$ cat src/rtl/uc_pkg.sv
// Shared definitions for the UT control unit: opcodes, ALU selects, FSM states.
// Latency: n/a (types and constants only).
// Backpressure: n/a.
package uc_pkg;

  localparam int ADDR_W = 6;
  localparam int DATA_W = 8;

  localparam logic [1:0] OP_NOR = 2'b00;
  localparam logic [1:0] OP_ADD = 2'b01;
  localparam logic [1:0] OP_STA = 2'b10;
  localparam logic [1:0] OP_JCC = 2'b11;

  // Same encoding the UT datapath decodes on its sel_UAL input.
  localparam logic [2:0] UAL_NOR = 3'b000;
  localparam logic [2:0] UAL_ADD = 3'b001;

  typedef enum logic [3:0] {
    IDLE,
    FETCH,
    DECODE,
    OPREAD,
    OPLOAD,
    EXEC,
    STORE,
    JUMP,
    HALT
  } state_t;

endpackage

$ cat src/rtl/uc_sequencer_if.sv
// Sequencer-side bundle: memory port, UT strobes, control inputs and debug.
// Latency: n/a (wiring only).
// Backpressure: none; memory must hold read data while ce is low.
interface uc_sequencer_if;
  import uc_pkg::*;

  logic                ce;
  logic                start;
  logic                carry;
  logic [DATA_W-1:0]   mem_rdata;
  logic [ADDR_W-1:0]   mem_addr;
  logic                mem_en;
  logic                mem_we;
  logic [2:0]          sel_UAL;
  logic                load_R1;
  logic                load_accu;
  logic                load_carry;
  logic                init_carry;
  logic [ADDR_W-1:0]   pc;
  logic                halted;

  // Sequencer side
  modport master (
    input  ce, start, carry, mem_rdata,
    output mem_addr, mem_en, mem_we, sel_UAL,
    output load_R1, load_accu, load_carry, init_carry, pc, halted
  );

  // Environment side (memory, UT, wrapper)
  modport slave (
    output ce, start, carry, mem_rdata,
    input  mem_addr, mem_en, mem_we, sel_UAL,
    input  load_R1, load_accu, load_carry, init_carry, pc, halted
  );

endinterface

$ cat src/rtl/uc_sequencer.sv
// Multi-cycle fetch/decode/execute control unit driving the UT accumulator datapath.
// Latency: NOR/ADD 5 cycles, STA 3, JCC 3; next FETCH follows immediately.
// Backpressure: ce=0 freezes all state and forces every strobe to 0.
module uc_sequencer
  import uc_pkg::*;
(
  input  logic     clk,
  input  logic     rst,
  uc_sequencer_if.master bus
);

  state_t              state_q, state_d;
  logic [ADDR_W-1:0]   pc_q, pc_d;
  logic [DATA_W-1:0]   ir_q, ir_d;

  logic [1:0]          ir_op;
  logic [ADDR_W-1:0]   ir_a;
  logic [ADDR_W-1:0]   pc_prev;
  logic                act;

  assign ir_op   = ir_q[7:6];
  assign ir_a    = ir_q[5:0];
  // PC already points past the JCC, so its own address is PC-1 (mod 64).
  assign pc_prev = pc_q - 6'd1;
  // Strobes are suppressed in a reset cycle so a pending STORE never reaches memory.
  assign act     = bus.ce && !rst;
  assign bus.pc  = pc_q;

  // State, PC and IR registers; reset wins over ce, ce=0 holds everything.
  always_ff @(posedge clk) begin
    if (rst) begin
      state_q <= IDLE;
      pc_q    <= '0;
      ir_q    <= '0;
    end else if (bus.ce) begin
      state_q <= state_d;
      pc_q    <= pc_d;
      ir_q    <= ir_d;
    end
  end

  // Next-state, PC and IR update logic.
  always_comb begin
    state_d = state_q;
    pc_d    = pc_q;
    ir_d    = ir_q;
    case (state_q)
      IDLE:   if (bus.start) state_d = FETCH;
      FETCH:  state_d = DECODE;
      DECODE: begin
        ir_d = bus.mem_rdata;
        pc_d = pc_q + 6'd1;
        case (bus.mem_rdata[7:6])
          OP_NOR, OP_ADD: state_d = OPREAD;
          OP_STA:         state_d = STORE;
          default:        state_d = JUMP;
        endcase
      end
      OPREAD: state_d = OPLOAD;
      OPLOAD: state_d = EXEC;
      EXEC:   state_d = FETCH;
      STORE:  state_d = FETCH;
      JUMP: begin
        // Branch on the carry value seen before UT clears it at this edge.
        if (!bus.carry) begin
          if (ir_a == pc_prev) begin
            state_d = HALT;
          end else begin
            pc_d    = ir_a;
            state_d = FETCH;
          end
        end else begin
          state_d = FETCH;
        end
      end
      HALT:    state_d = HALT;
      default: state_d = IDLE;
    endcase
  end

  // Moore output decode from state and IR, gated by ce and reset.
  always_comb begin
    bus.mem_addr   = '0;
    bus.mem_en     = 1'b0;
    bus.mem_we     = 1'b0;
    bus.sel_UAL    = UAL_NOR;
    bus.load_R1    = 1'b0;
    bus.load_accu  = 1'b0;
    bus.load_carry = 1'b0;
    bus.init_carry = 1'b0;
    bus.halted     = 1'b0;
    if (act) begin
      case (state_q)
        FETCH: begin
          bus.mem_addr = pc_q;
          bus.mem_en   = 1'b1;
        end
        OPREAD: begin
          bus.mem_addr = ir_a;
          bus.mem_en   = 1'b1;
        end
        OPLOAD: bus.load_R1 = 1'b1;
        EXEC: begin
          bus.sel_UAL    = (ir_op == OP_ADD) ? UAL_ADD : UAL_NOR;
          bus.load_accu  = 1'b1;
          bus.load_carry = (ir_op == OP_ADD);
        end
        STORE: begin
          bus.mem_addr = ir_a;
          bus.mem_en   = 1'b1;
          bus.mem_we   = 1'b1;
        end
        JUMP:    bus.init_carry = 1'b1;
        HALT:    bus.halted     = 1'b1;
        default: ;
      endcase
    end
  end

endmodule

$ cat src/flat_wrapper.sv
// flat-port wrapper written by rule: the top's interface ports become plain ports
module uc_sequencer_flat import uc_pkg::*;
  (clk, rst, bus_ce, bus_start, bus_carry, bus_mem_rdata, bus_mem_addr, bus_mem_en, bus_mem_we, bus_sel_UAL, bus_load_R1, bus_load_accu, bus_load_carry, bus_init_carry, bus_pc, bus_halted);
  uc_sequencer_if bus_i ();
  input  logic clk;
  input  logic rst;
  input wire logic [$bits(bus_i.ce)-1:0] bus_ce;
  input wire logic [$bits(bus_i.start)-1:0] bus_start;
  input wire logic [$bits(bus_i.carry)-1:0] bus_carry;
  input wire logic [$bits(bus_i.mem_rdata)-1:0] bus_mem_rdata;
  output wire logic [$bits(bus_i.mem_addr)-1:0] bus_mem_addr;
  output wire logic [$bits(bus_i.mem_en)-1:0] bus_mem_en;
  output wire logic [$bits(bus_i.mem_we)-1:0] bus_mem_we;
  output wire logic [$bits(bus_i.sel_UAL)-1:0] bus_sel_UAL;
  output wire logic [$bits(bus_i.load_R1)-1:0] bus_load_R1;
  output wire logic [$bits(bus_i.load_accu)-1:0] bus_load_accu;
  output wire logic [$bits(bus_i.load_carry)-1:0] bus_load_carry;
  output wire logic [$bits(bus_i.init_carry)-1:0] bus_init_carry;
  output wire logic [$bits(bus_i.pc)-1:0] bus_pc;
  output wire logic [$bits(bus_i.halted)-1:0] bus_halted;
  assign bus_i.ce = bus_ce;
  assign bus_i.start = bus_start;
  assign bus_i.carry = bus_carry;
  assign bus_i.mem_rdata = bus_mem_rdata;
  assign bus_mem_addr = bus_i.mem_addr;
  assign bus_mem_en = bus_i.mem_en;
  assign bus_mem_we = bus_i.mem_we;
  assign bus_sel_UAL = bus_i.sel_UAL;
  assign bus_load_R1 = bus_i.load_R1;
  assign bus_load_accu = bus_i.load_accu;
  assign bus_load_carry = bus_i.load_carry;
  assign bus_init_carry = bus_i.init_carry;
  assign bus_pc = bus_i.pc;
  assign bus_halted = bus_i.halted;
  uc_sequencer u_core (.clk(clk), .rst(rst), .bus(bus_i));
endmodule
$ cat config.mk
export PLATFORM = asap7
export DESIGN_NAME = uc_sequencer_flat
export DESIGN_NICKNAME = d
export VERILOG_FILES = /design/src/rtl/uc_pkg.sv /design/src/rtl/uc_sequencer_if.sv /design/src/rtl/uc_sequencer.sv /design/src/flat_wrapper.sv
export SDC_FILE = /design/constraint.sdc
export NUM_CORES = 1
export LEC_CHECK = 0
export BUFFER_PORTS_ARGS = -buffer_cell BUFx2_ASAP7_75t_R
export CAP_MARGIN = 5
export CORE_ASPECT_RATIO = 1.1
export CORE_UTILIZATION = 45
export CORNER = BC
export CTS_CLUSTER_SIZE = 28
export DETAILED_ROUTE_END_ITERATION = 8
export GPL_TIMING_DRIVEN = 0
export HOLD_SLACK_MARGIN = 3.0
export PLACE_DENSITY_LB_ADDON = 0.12
export SYNTH_ARGS = -nofsm -noshare
export SYNTH_HDL_FRONTEND = slang
export SYNTH_SLANG_ARGS = --single-unit
$ cat constraint.sdc
# times in ps, capacitances in fF
create_clock -name clk -period 253 [get_ports clk]
set_input_delay 25.3 -clock clk [delete_from_list [all_inputs] [get_ports clk]]
set_output_delay 25.3 -clock clk [all_outputs]
set_load 1 [all_outputs]
==> metrics.md, run 1 <==
| Metric | Value |
|---|---|
| Run status | `completed` |
| Starting Density | `46.6%` |
| Worst Hold Depth | `2` |
| R2R setup slack | `26 ps` |
| R2R depth | `6` |
| Final wirelength | `450 µm` |
| Switching share of power | `29.2%` |
| Fin crit share | `95.0%` |
| Hold Vio Cnt, Final | `0` |
| Max Fclk | `4.16 GHz` |
| Post-CTS Setup Inserts | `0` |
| Ant diodes | `0` |
| Slew at the pin closest to its max-slew limit | `63.9 ps` |
| Internal power | `0.148 mW` |
| Max Slew Vio Count | `0` |
| CP Class | `reg2out` |
| # rows | `26` |
| M3 WL | `207 µm` |
| Placement-stage cell area | `25.3 µm²` |
| Asr flop ratio synth | `0%` |
| GRT Total Usage | `7.10%` |
| Worst reg2reg path endpoint | `u_core.bus.pc[0]$_SDFFE_PP0P_` |
| CTS clk-pin slew, worst paths | `23 ps` |
| IR drop worst, VDD | `1.95 mV` |
| CTS tree | `done` |
| Largest net degree at the start of global routing | `11` |
| H-tree levels | `1` |
| Clk_skew | `2.64 ps` |
| Post-layout util | `55.5%` |
| HPWL Detailed | `359 µm` |
| Num ports | `35` |
| NetSw | `0.0611 mW` |
| Gp weighted congestion | `0.523` |
| CP Max Fanout | `10` |
| Reg2reg start | `u_core.bus.pc[3]$_SDFFE_PP0P_` |
| Critical path endpoint category | `primary output` |
| Hold_sp | `bus_mem_rdata[4]` |
| Die area | `79.0 µm²` |
| Number of nets in the layout | `232` |
| Comb power frac | `22.0%` |
| Area growth, synth to finish | `19.2%` |
| Final Cell Area | `25.5 µm²` |
| Cts hold-fix bufs | `0` |
| Skew-Pair Late Insertion Delay | `34 ps` |
| First DRT Iteration DRCs | `49` |
| Die extent in x | `8.57 µm` |
| Flop pwr share | `54.2%` |
| Number of global-route vias before repair | `1670` |
| Post-synthesis sequential area ratio | `24.6%` |
| Post-cts repair resize count | `0` |
| Pwr per Cell Area | `8210 nW/µm²` |
| Final std cells w/o fill | `269` |
| First-pass GRT wire length | `748 µm` |
| # clock sinks | `18` |
| Worst Hold End | `u_core.ir_q[4]$_SDFFE_PP0P_` |
| CP Launch Type | `flop` |
| Num CTS Buffers | `3` |
| IO buf count | `32` |
| Crit path time final | `240 ps` |
| CP required | `228 ps` |
| Core Area | `45.9 µm²` |
| Static leakage | `17.7 nW` |
| Syn avg cell area | `0.118 µm²` |
| Via density | `6.47` |
| Clock buffer depth | `2` |
| Residual DRC | `0` |
| CTS Root Cell | `BUFx2` |
| Yosys cell types | `36` |
| Unrepaired setup endpoints after global routing | `false` |
| Die Y | `9.23 µm` |
| Relative slew slack | `80.0%` |
| Max cap viols | `0` |
| Synth Instances | `181` |
| Tot Pwr | `0.209 mW` |
| Dpl cells | `266` |
| Total number of vias | `1741` |
| DRT antenna net count | `0` |
| Syn. warnings | `1` |
| Tightest Hold Check Type | `in2reg` |
| GRT overflow | `0` |
| Clk pwr share | `23.8%` |
| Top_reg_cell synth | `DFFHQNx1` |
| CP arrival | `215 ps` |
| Setup violations, final | `0` |
| M2 Routed Length | `187 µm` |
| Layout cell share with drive strength beyond 1 | `46.5%` |
| M4 wire length | `37 µm` |
| WL/cell | `1.67 µm` |
| Setup TNS | `0 ps` |
| Synth Register Bits | `18` |
| Synthesized area | `21.4 µm²` |
| 1st-pass router iterations | `2` |
[state kept, by name, summed over array words and instances (netlist names)]
register	count
u_core.ir_q	8
u_core.bus.pc	6
u_core.state_q	4
[stage by stage]
step	hold slack, ps	setup slack, ps
3_3_place_gp	47.8	22.8
6_report	9.20	12.6
2_1_floorplan	32.5	35.7
4_1_cts	9.10	12.8
5_1_grt	8.16	6.51
3_5_place_dp	47.8	22.4
[cell usage after synthesis (3+ instances only)]
cell type / n / area share [%]
INVx1: 15 / 3.1
OR4x1: 6 / 2.9
AND3x1: 9 / 3.7
AO21x1: 15 / 6.1
DFFHQNx1: 18 / 25
XNOR2x2: 3 / 2.3
OAI22x1: 5 / 3.4
BUFx2: 12 / 4.1
AND4x1: 5 / 2.4
NOR2x1: 10 / 4.1
AOI21x1: 3 / 1.6
NAND2x1: 16 / 6.6
OA21x2: 3 / 1.4
OR2x2: 9 / 3.7
OA22x2: 6 / 4.1
OA211x2: 14 / 7.6
OR3x1: 5 / 2.0
[critical path, cell delays in order (launching register included)]
cell and delay (ps):
DFFHQNx1 44, BUFx2 27, XNOR2x2 29, OR3x1 33, OA22x2 25, NOR2x1 7
BUFx2 15
[routing by layer]
metal	track usage, %	part of all wire, %	up-vias
M1	-	-	708
M2	16.2	42	926
M3	13.4	46	86
M4	2.40	8.2	21
M5	2.52	3.8	0
M6	0	0	0
M7	0	0	-
[worst max-delay path by stage]
stage,depth (start not counted),startpoint,end
3_5_place_dp,6,u_core.bus.pc[3]$_SDFFE_PP0P_,u_core.bus.pc[0]$_SDFFE_PP0P_
6_report,6,u_core.state_q[0]$_SDFFE_PP0P_,bus_mem_addr[2]
4_1_cts,6,u_core.state_q[0]$_SDFFE_PP0P_,bus_mem_addr[2]
3_3_place_gp,6,u_core.bus.pc[3]$_SDFFE_PP0P_,u_core.bus.pc[0]$_SDFFE_PP0P_
2_1_floorplan,6,u_core.bus.pc[3]$_SDFFE_PP0P_,u_core.bus.pc[0]$_SDFFE_PP0P_
5_1_grt,6,u_core.state_q[0]$_SDFFE_PP0P_,bus_mem_addr[2]
[power groups by stage]
stage	combinational, mW	sequential [mW]	clock [mW]
CTS	0.0460	0.113	0.0511
global route	0.0485	0.114	0.0538
detailed placement	0.0458	0.118	0
finish	0.0460	0.113	0.0497
global placement	0.0455	0.118	0
floorplan	0.0368	0.118	0
[area by class of cell]
type	count	area (µm²)
multi-input combinational	128	13.9
buffer	16	1.34
tap	52	1.52
tie	2	0.0875
inverter	18	0.846
sequential	18	5.25
clock buffer	3	0.219
timing repair buffer	32	2.33
fill	267	20.4
[cell families after synthesis]
| logic type | count (synthesis) | synth area share, % |
|---|---|---|
| other | 1 | 0.205 |
| AOI/OAI and AO/OA | 52 | 29.6 |
| and+or+nand+nor | 70 | 30.8 |
| buffers and inverters | 34 | 10.2 |
| DFF | 18 | 24.6 |
| xor gates and xnor gates | 6 | 4.64 |
[cells in the final DEF, fill, tap and decap left out, types with 3 or more instances in the layout]
cell,instances
AND3x1,9
AND4x1,5
OR2x2,9
NOR2x1,10
INVx1,15
OA22x2,6
AOI21x1,3
OA211x2,14
DFFHQNx1,18
BUFx2,47
OAI22x1,5
AO21x1,15
XNOR2x2,3
OR3x1,5
OA21x2,3
NAND2x1,16
OR4x1,6
No activity file was read; power rests on OpenSTA's default activity.
==> run 2: changes to the inputs <==
--- a/config.mk
+++ b/config.mk
@@ -10,6 +10,7 @@
 export CORE_ASPECT_RATIO = 1.1
 export CORE_UTILIZATION = 45
 export CORNER = BC
+export CTS_BUF_LIST = BUFx8_ASAP7_75t_R
 export CTS_CLUSTER_SIZE = 28
 export DETAILED_ROUTE_END_ITERATION = 8
 export GPL_TIMING_DRIVEN = 0
==> metrics.md, run 2 (synthesized netlist as in run 1, its figures left out) <==
| Metric | Value |
|---|---|
| CTS clk-pin slew, worst paths | `11 ps (-12 ps)` |
| Commonest non-fill, non-tap cell in the layout | `BUFx2` |
| Ant diodes | `0 (unchanged)` |
| Die extent in x | `8.57 µm (unchanged)` |
| Slew at the pin closest to its max-slew limit | `64.2 ps (+0.353 ps)` |
| Most Frequent Cell on Critical Path | `BUFx2` |
| CP required | `228 ps (about the same)` |
| Via density | `6.44 (-0.46%)` |
| H-tree levels | `1 (unchanged)` |
| IR drop worst, VDD | `3.82 mV (+95%)` |
| Post-CTS Setup Inserts | `0 (unchanged)` |
| Kind of cell adding the most delay to the critical path | `buffers and inverters` |
| First-pass GRT wire length | `754 µm (+0.80%)` |
| Max Slew Vio Count | `0 (unchanged)` |
| Hold_ws | `11.3 ps (+2.13 ps)` |
| 1st-pass router iterations | `3 (+1)` |
| Relative slew slack | `79.9% (-0.11 points)` |
| FF/Latch Area | `5.25 µm² (unchanged)` |
| Clock buffer depth | `2 (unchanged)` |
| Largest net degree at the start of global routing | `11 (unchanged)` |
| Die area | `79.0 µm² (unchanged)` |
| Residual DRC | `0 (unchanged)` |
| Tot Pwr | `0.250 mW (+20%)` |
| CP Class | `reg2out` |
| Unrepaired setup endpoints after global routing | `false` |
| Core Area | `45.9 µm² (unchanged)` |
| NetSw | `0.0635 mW (+4.0%)` |
| Bufs and invs on worst path | `2 (unchanged)` |
| Critical path endpoint category | `primary output` |
| Number of global-route vias before repair | `1691 (+1.3%)` |
| Switching share of power | `25.4% (-3.8 points)` |
| Run status | `completed` |
| Number of nets in the layout | `232 (unchanged)` |
| Setup violations, final | `0 (unchanged)` |
| Hold Vio Cnt, Final | `0 (unchanged)` |
| Cts hold-fix bufs | `0 (unchanged)` |
| Multi-input combinational cell area | `13.9 µm² (unchanged)` |
| # rows | `26 (unchanged)` |
| Slowest-stage cell, CP | `DFFHQNx1` |
| CTS Root Cell | `BUFx8` |
| Critical-path cell list | `BUFx2 -> XNOR2x2 -> OR3x1 -> OA22x2 -> NOR2x1 -> BUFx2` |
| Static leakage | `18.0 nW (+1.8%)` |
| Max cap viols | `0 (unchanged)` |
| CTS tree | `done` |
| First DRT Iteration DRCs | `54 (+10%)` |
| Flop pwr share | `45.8% (-8.4 points)` |
| Crit path time final | `237 ps (-3.07 ps)` |
| CP peak stage delay | `41 ps (-3 ps)` |
| Setup TNS | `0 ps (unchanged)` |
| GRT overflow | `0 (unchanged)` |
| Fin crit share | `93.8% (-1.2 points)` |
| DRT antenna net count | `0 (unchanged)` |
| Final wirelength | `452 µm (+0.44%)` |
| Starting Density | `46.6% (unchanged)` |
| Layout cell share with drive strength beyond 1 | `46.5% (unchanged)` |
| Area growth, synth to finish | `20.7%` |
| HPWL Detailed | `359 µm (unchanged)` |
| WL/cell | `1.68 µm (+0.44%)` |
| Final Cell Area | `25.8 µm² (+1.2%)` |
| Placement-stage cell area | `25.3 µm² (unchanged)` |
| Gp weighted congestion | `0.523 (unchanged)` |
| Skew-Pair Late Insertion Delay | `34 ps (about the same)` |
| Post-layout util | `56.2% (+0.67 points)` |
| GRT Total Usage | `7.12% (+0.018 points)` |
| Num ports | `35 (unchanged)` |
| Pwr per Cell Area | `9710 nW/µm² (+18%)` |
| Internal power | `0.187 mW (+26%)` |
| Reg with most FFs | `u_core.ir_q` |
| Most frequent cells in the layout | `44 x BUFx2, 18 x DFFHQNx1, 16 x NAND2x1` |
| CP Max Fanout | `10 (unchanged)` |
| # clock sinks | `18 (unchanged)` |
| Clk pwr share | `35.8% (+12 points)` |
| Tightest Hold Check Type | `in2reg` |
| Post-cts repair resize count | `0 (unchanged)` |
| Num CTS Buffers | `3 (unchanged)` |
| Die Y | `9.23 µm (unchanged)` |
| Clk_skew | `1.34 ps (-1.29 ps)` |
| IO buf count | `32 (unchanged)` |
| CP arrival | `212 ps (-3 ps)` |
| Comb power frac | `18.4% (-3.6 points)` |
| Max Fclk | `4.21 GHz (+1.3%)` |
| Total number of vias | `1733 (-0.46%)` |
| Largest register FFs | `8 (unchanged)` |
| Fillcell total | `264 (-1.1%)` |
| CP Launch Type | `flop` |
run 2: changes by cell type in the layout (fill, tap and decap cells not counted):
cell	delta
BUFx2	-3
BUFx8	+3
run 2: cell type report:
| type | count | area share [%] |
|---|---|---|
| buffer | 16 | 5.20 |
| tie | 2 | 0.339 |
| inverter | 18 | 3.28 |
| sequential | 18 | 20.4 |
| tap | 52 | 5.88 |
| timing repair buffer | 32 | 9.05 |
| multi-input combinational | 128 | 53.8 |
| clock buffer | 3 | 2.04 |
run 2: worst reg2reg max path: cells and delay by family, from the launching register on:
family | cells | stage delay (ps)
compound gates | 3 | 75
simple gates | 2 | 64
flops | 1 | 52
xor+xnor | 1 | 28
run 2: stage by stage:
step	instances	worst slack, ps
floorplan	182	35.7
finish	269	15.7
global placement	266	22.8
global route	269	10.6
CTS	269	16.1
detailed placement	266	22.4
run 2: path summary, 6_finish.rpt:
path / startpoint / to / slack [ps] / depth (start not counted)
worst min-delay path: bus_mem_rdata[4] / u_core.ir_q[4]$_SDFFE_PP0P_ / 11 / 2
worst min register to register: u_core.ir_q[7]$_SDFFE_PP0P_ / u_core.ir_q[7]$_SDFFE_PP0P_ / 57 / 2
worst max-delay path: u_core.state_q[0]$_SDFFE_PP0P_ / bus_mem_addr[2] / 16 / 6
worst max register to register: u_core.bus.pc[3]$_SDFFE_PP0P_ / u_core.bus.pc[0]$_SDFFE_PP0P_ / 27 / 6
run 2: per-layer routing:
metal  global-route usage [%]  wire, µm
M3                       13.7       211
M6                          0         0
M7                          0         0
M5                       2.20        16
M2                       16.1       187
M4                       2.55        36
run 2: power groups by stage:
stage | Sequential, mW | Clock, mW | Combinational (mW)
after floorplan | 0.118 | 0 | 0.0368
after global placement | 0.118 | 0 | 0.0455
after detailed placement | 0.118 | 0 | 0.0458
after CTS | 0.115 | 0.0905 | 0.0460
after global routing | 0.115 | 0.0936 | 0.0485
final | 0.115 | 0.0897 | 0.0461
==> run 3: changes to the inputs <==
--- a/config.mk
+++ b/config.mk
@@ -11,11 +11,13 @@
 export CORE_UTILIZATION = 45
 export CORNER = BC
 export CTS_BUF_LIST = BUFx8_ASAP7_75t_R
+export CTS_CLUSTER_DIAMETER = 20
 export CTS_CLUSTER_SIZE = 28
 export DETAILED_ROUTE_END_ITERATION = 8
 export GPL_TIMING_DRIVEN = 0
 export HOLD_SLACK_MARGIN = 3.0
-export PLACE_DENSITY_LB_ADDON = 0.12
+export PLACE_DENSITY = 0.68
 export SYNTH_ARGS = -nofsm -noshare
 export SYNTH_HDL_FRONTEND = slang
 export SYNTH_SLANG_ARGS = --single-unit
+export TNS_END_PERCENT = 20
==> metrics.md, run 3 (synthesized netlist as in run 1, its figures left out) <==
| Metric | Value |
|---|---|
| Run status | `completed` |
| Worst reg2reg path endpoint | `u_core.bus.pc[0]$_SDFFE_PP0P_` |
| R2R setup slack | `25 ps (-2 ps)` |
| Setup TNS | `0 ps (unchanged)` |
| # rows | `26 (unchanged)` |
| CP Class | `reg2out` |
| Reg with most FFs | `u_core.ir_q` |
| Max Fclk | `4.10 GHz (-2.6%)` |
| R2R depth | `6 (unchanged)` |
| CP arrival | `218 ps (+6 ps)` |
| Num ports | `35 (unchanged)` |
| NetSw | `0.0662 mW (+4.3%)` |
| IO buf count | `32 (unchanged)` |
| Fillcell total | `277 (+4.9%)` |
| H-tree levels | `1 (unchanged)` |
| Internal power | `0.204 mW (+9.4%)` |
| Die Y | `9.23 µm (unchanged)` |
| Number of nets in the layout | `232 (unchanged)` |
| Relative slew slack | `77.6% (-2.3 points)` |
| Unrepaired setup endpoints after global routing | `false` |
| Hold_sp | `bus_mem_rdata[5]` |
| Core Area | `45.9 µm² (unchanged)` |
| Final wirelength | `496 µm (+9.7%)` |
| Setup violations, final | `0 (unchanged)` |
| CTS clk-pin slew, worst paths | `11 ps (about the same)` |
| Hold Vio Cnt, Final | `0 (unchanged)` |
| Residual DRC | `0 (unchanged)` |
| Reg2reg start | `u_core.bus.pc[3]$_SDFFE_PP0P_` |
| Switching share of power | `24.5% (-0.90 points)` |
| Number of global-route vias before repair | `1722 (+1.8%)` |
| CP Max Fanout | `10 (unchanged)` |
| Fin crit share | `96.3% (+2.5 points)` |
| CP Launch Type | `flop` |
| Total number of vias | `1800 (+3.9%)` |
| Post-cts repair resize count | `0 (unchanged)` |
| Flop pwr share | `42.4% (-3.4 points)` |
| Gp weighted congestion | `0.506 (-3.2%)` |
| GRT overflow | `0 (unchanged)` |
| IR drop worst, VDD | `2.94 mV (-23%)` |
| Tot Pwr | `0.271 mW (+8.1%)` |
| Max cap viols | `0 (unchanged)` |
| Die extent in x | `8.57 µm (unchanged)` |
| GRT Total Usage | `7.72% (+0.60 points)` |
| Clk pwr share | `40.3% (+4.5 points)` |
| Critical path endpoint category | `primary output` |
| Layout cell share with drive strength beyond 1 | `46.8% (+0.25 points)` |
| Static leakage | `18.1 nW (+0.85%)` |
| Starting Density | `46.6% (unchanged)` |
| Tightest Hold Check Type | `in2reg` |
| Most frequent cells in the layout | `44 x BUFx2, 18 x DFFHQNx1, 16 x NAND2x1` |
| Max Slew Vio Count | `0 (unchanged)` |
| Skew-Pair Late Insertion Delay | `33 ps (about the same)` |
| Largest net degree at the start of global routing | `11 (unchanged)` |
| Final std cells w/o fill | `270 (+0.37%)` |
| Slew at the pin closest to its max-slew limit | `71.6 ps (+7.37 ps)` |
| Worst Hold End | `u_core.ir_q[5]$_SDFFE_PP0P_` |
| Ant diodes | `0 (unchanged)` |
| Pwr per Cell Area | `10400 nW/µm² (+7.4%)` |
| First DRT Iteration DRCs | `30 (-44%)` |
| Comb power frac | `17.3% (-1.1 points)` |
| Commonest non-fill, non-tap cell in the layout | `BUFx2` |
| Clk_skew | `1.00 ps (-0.339 ps)` |
| Multi-input combinational cell area | `13.9 µm² (unchanged)` |
| DRT antenna net count | `0 (unchanged)` |
| FF/Latch Area | `5.25 µm² (unchanged)` |
| Area growth, synth to finish | `21.5%` |
| Die area | `79.0 µm² (unchanged)` |
| CP required | `228 ps (about the same)` |
| Post-CTS Setup Inserts | `0 (unchanged)` |
| CTS Root Cell | `BUFx8` |
| CTS tree | `done` |
| Via density | `6.67 (+3.5%)` |
| Worst Hold Depth | `2 (unchanged)` |
| # clock sinks | `18 (unchanged)` |
| First-pass GRT wire length | `803 µm (+6.5%)` |
| Num CTS Buffers | `3 (unchanged)` |
| Crit path time final | `244 ps (+6.32 ps)` |
| 1st-pass router iterations | `3 (unchanged)` |
| WL/cell | `1.84 µm (+9.3%)` |
| Largest register FFs | `8 (unchanged)` |
| Clock buffer depth | `2 (unchanged)` |
| HPWL Detailed | `374 µm (+4.2%)` |
| Dpl cells | `266 (unchanged)` |
| Cts hold-fix bufs | `0 (unchanged)` |
run 3: stage by stage:
| step | cell area (µm²) | hold WS (ps) | worst slack (ps) | utilization, % |
|---|---|---|---|---|
| after detailed placement | 25.3 | 48.0 | 21.6 | 55.1 |
| after CTS | 26.0 | 11.5 | 11.8 | 56.6 |
| final | 26.0 | 11.6 | 9.37 | 56.6 |
| after global placement | 25.3 | 47.8 | 22.6 | 55.1 |
| after floorplan | 21.4 | 32.5 | 35.7 | - |
| after global routing | 26.0 | 11.0 | 5.12 | 56.6 |
run 3: worst max-delay path by stage:
stage / start / endpoint / slack [ps] / cells past startpoint
final: u_core.state_q[0]$_SDFFE_PP0P_ / bus_mem_addr[1] / 9 / 6
after global routing: u_core.state_q[0]$_SDFFE_PP0P_ / bus_mem_addr[1] / 5 / 6
after CTS: u_core.state_q[0]$_SDFFE_PP0P_ / bus_mem_addr[1] / 12 / 6
after detailed placement: u_core.bus.pc[3]$_SDFFE_PP0P_ / u_core.bus.pc[0]$_SDFFE_PP0P_ / 22 / 6
after global placement: u_core.bus.pc[3]$_SDFFE_PP0P_ / u_core.bus.pc[0]$_SDFFE_PP0P_ / 23 / 6
after floorplan: u_core.bus.pc[3]$_SDFFE_PP0P_ / u_core.bus.pc[0]$_SDFFE_PP0P_ / 36 / 6
run 3: final cells by class:
class                      instances  area share (%)
sequential                        18            20.2
tap                               52            5.84
clock buffer                       4            2.70
buffer                            16            5.17
timing repair buffer              32            8.99
multi-input combinational        128            53.5
tie                                2           0.337
inverter                          18            3.26
run 3: worst max-delay path: stages, from the launching register on:
cell and delay [ps]:
DFFHQNx1 42, BUFx2 28, XNOR2x2 29, OR3x1 35, OA22x2 25, NOR2x1 7, BUFx2 15
run 3: power by group through the flow:
stage	registers (mW)	logic [mW]	clock network [mW]
after floorplan	0.118	0.0368	0
after global placement	0.118	0.0460	0
after detailed placement	0.118	0.0466	0
after CTS	0.115	0.0467	0.110
after global routing	0.115	0.0489	0.113
final	0.115	0.0468	0.109
run 3: metal layers:
metal	GRT usage, %	routed length (µm)	vias to the layer above
M7	0	0	-
M2	17.0	196	964
M4	1.68	29	27
M1	-	-	708
M5	3.27	27	0
M3	15.4	243	101
M6	0	0	0
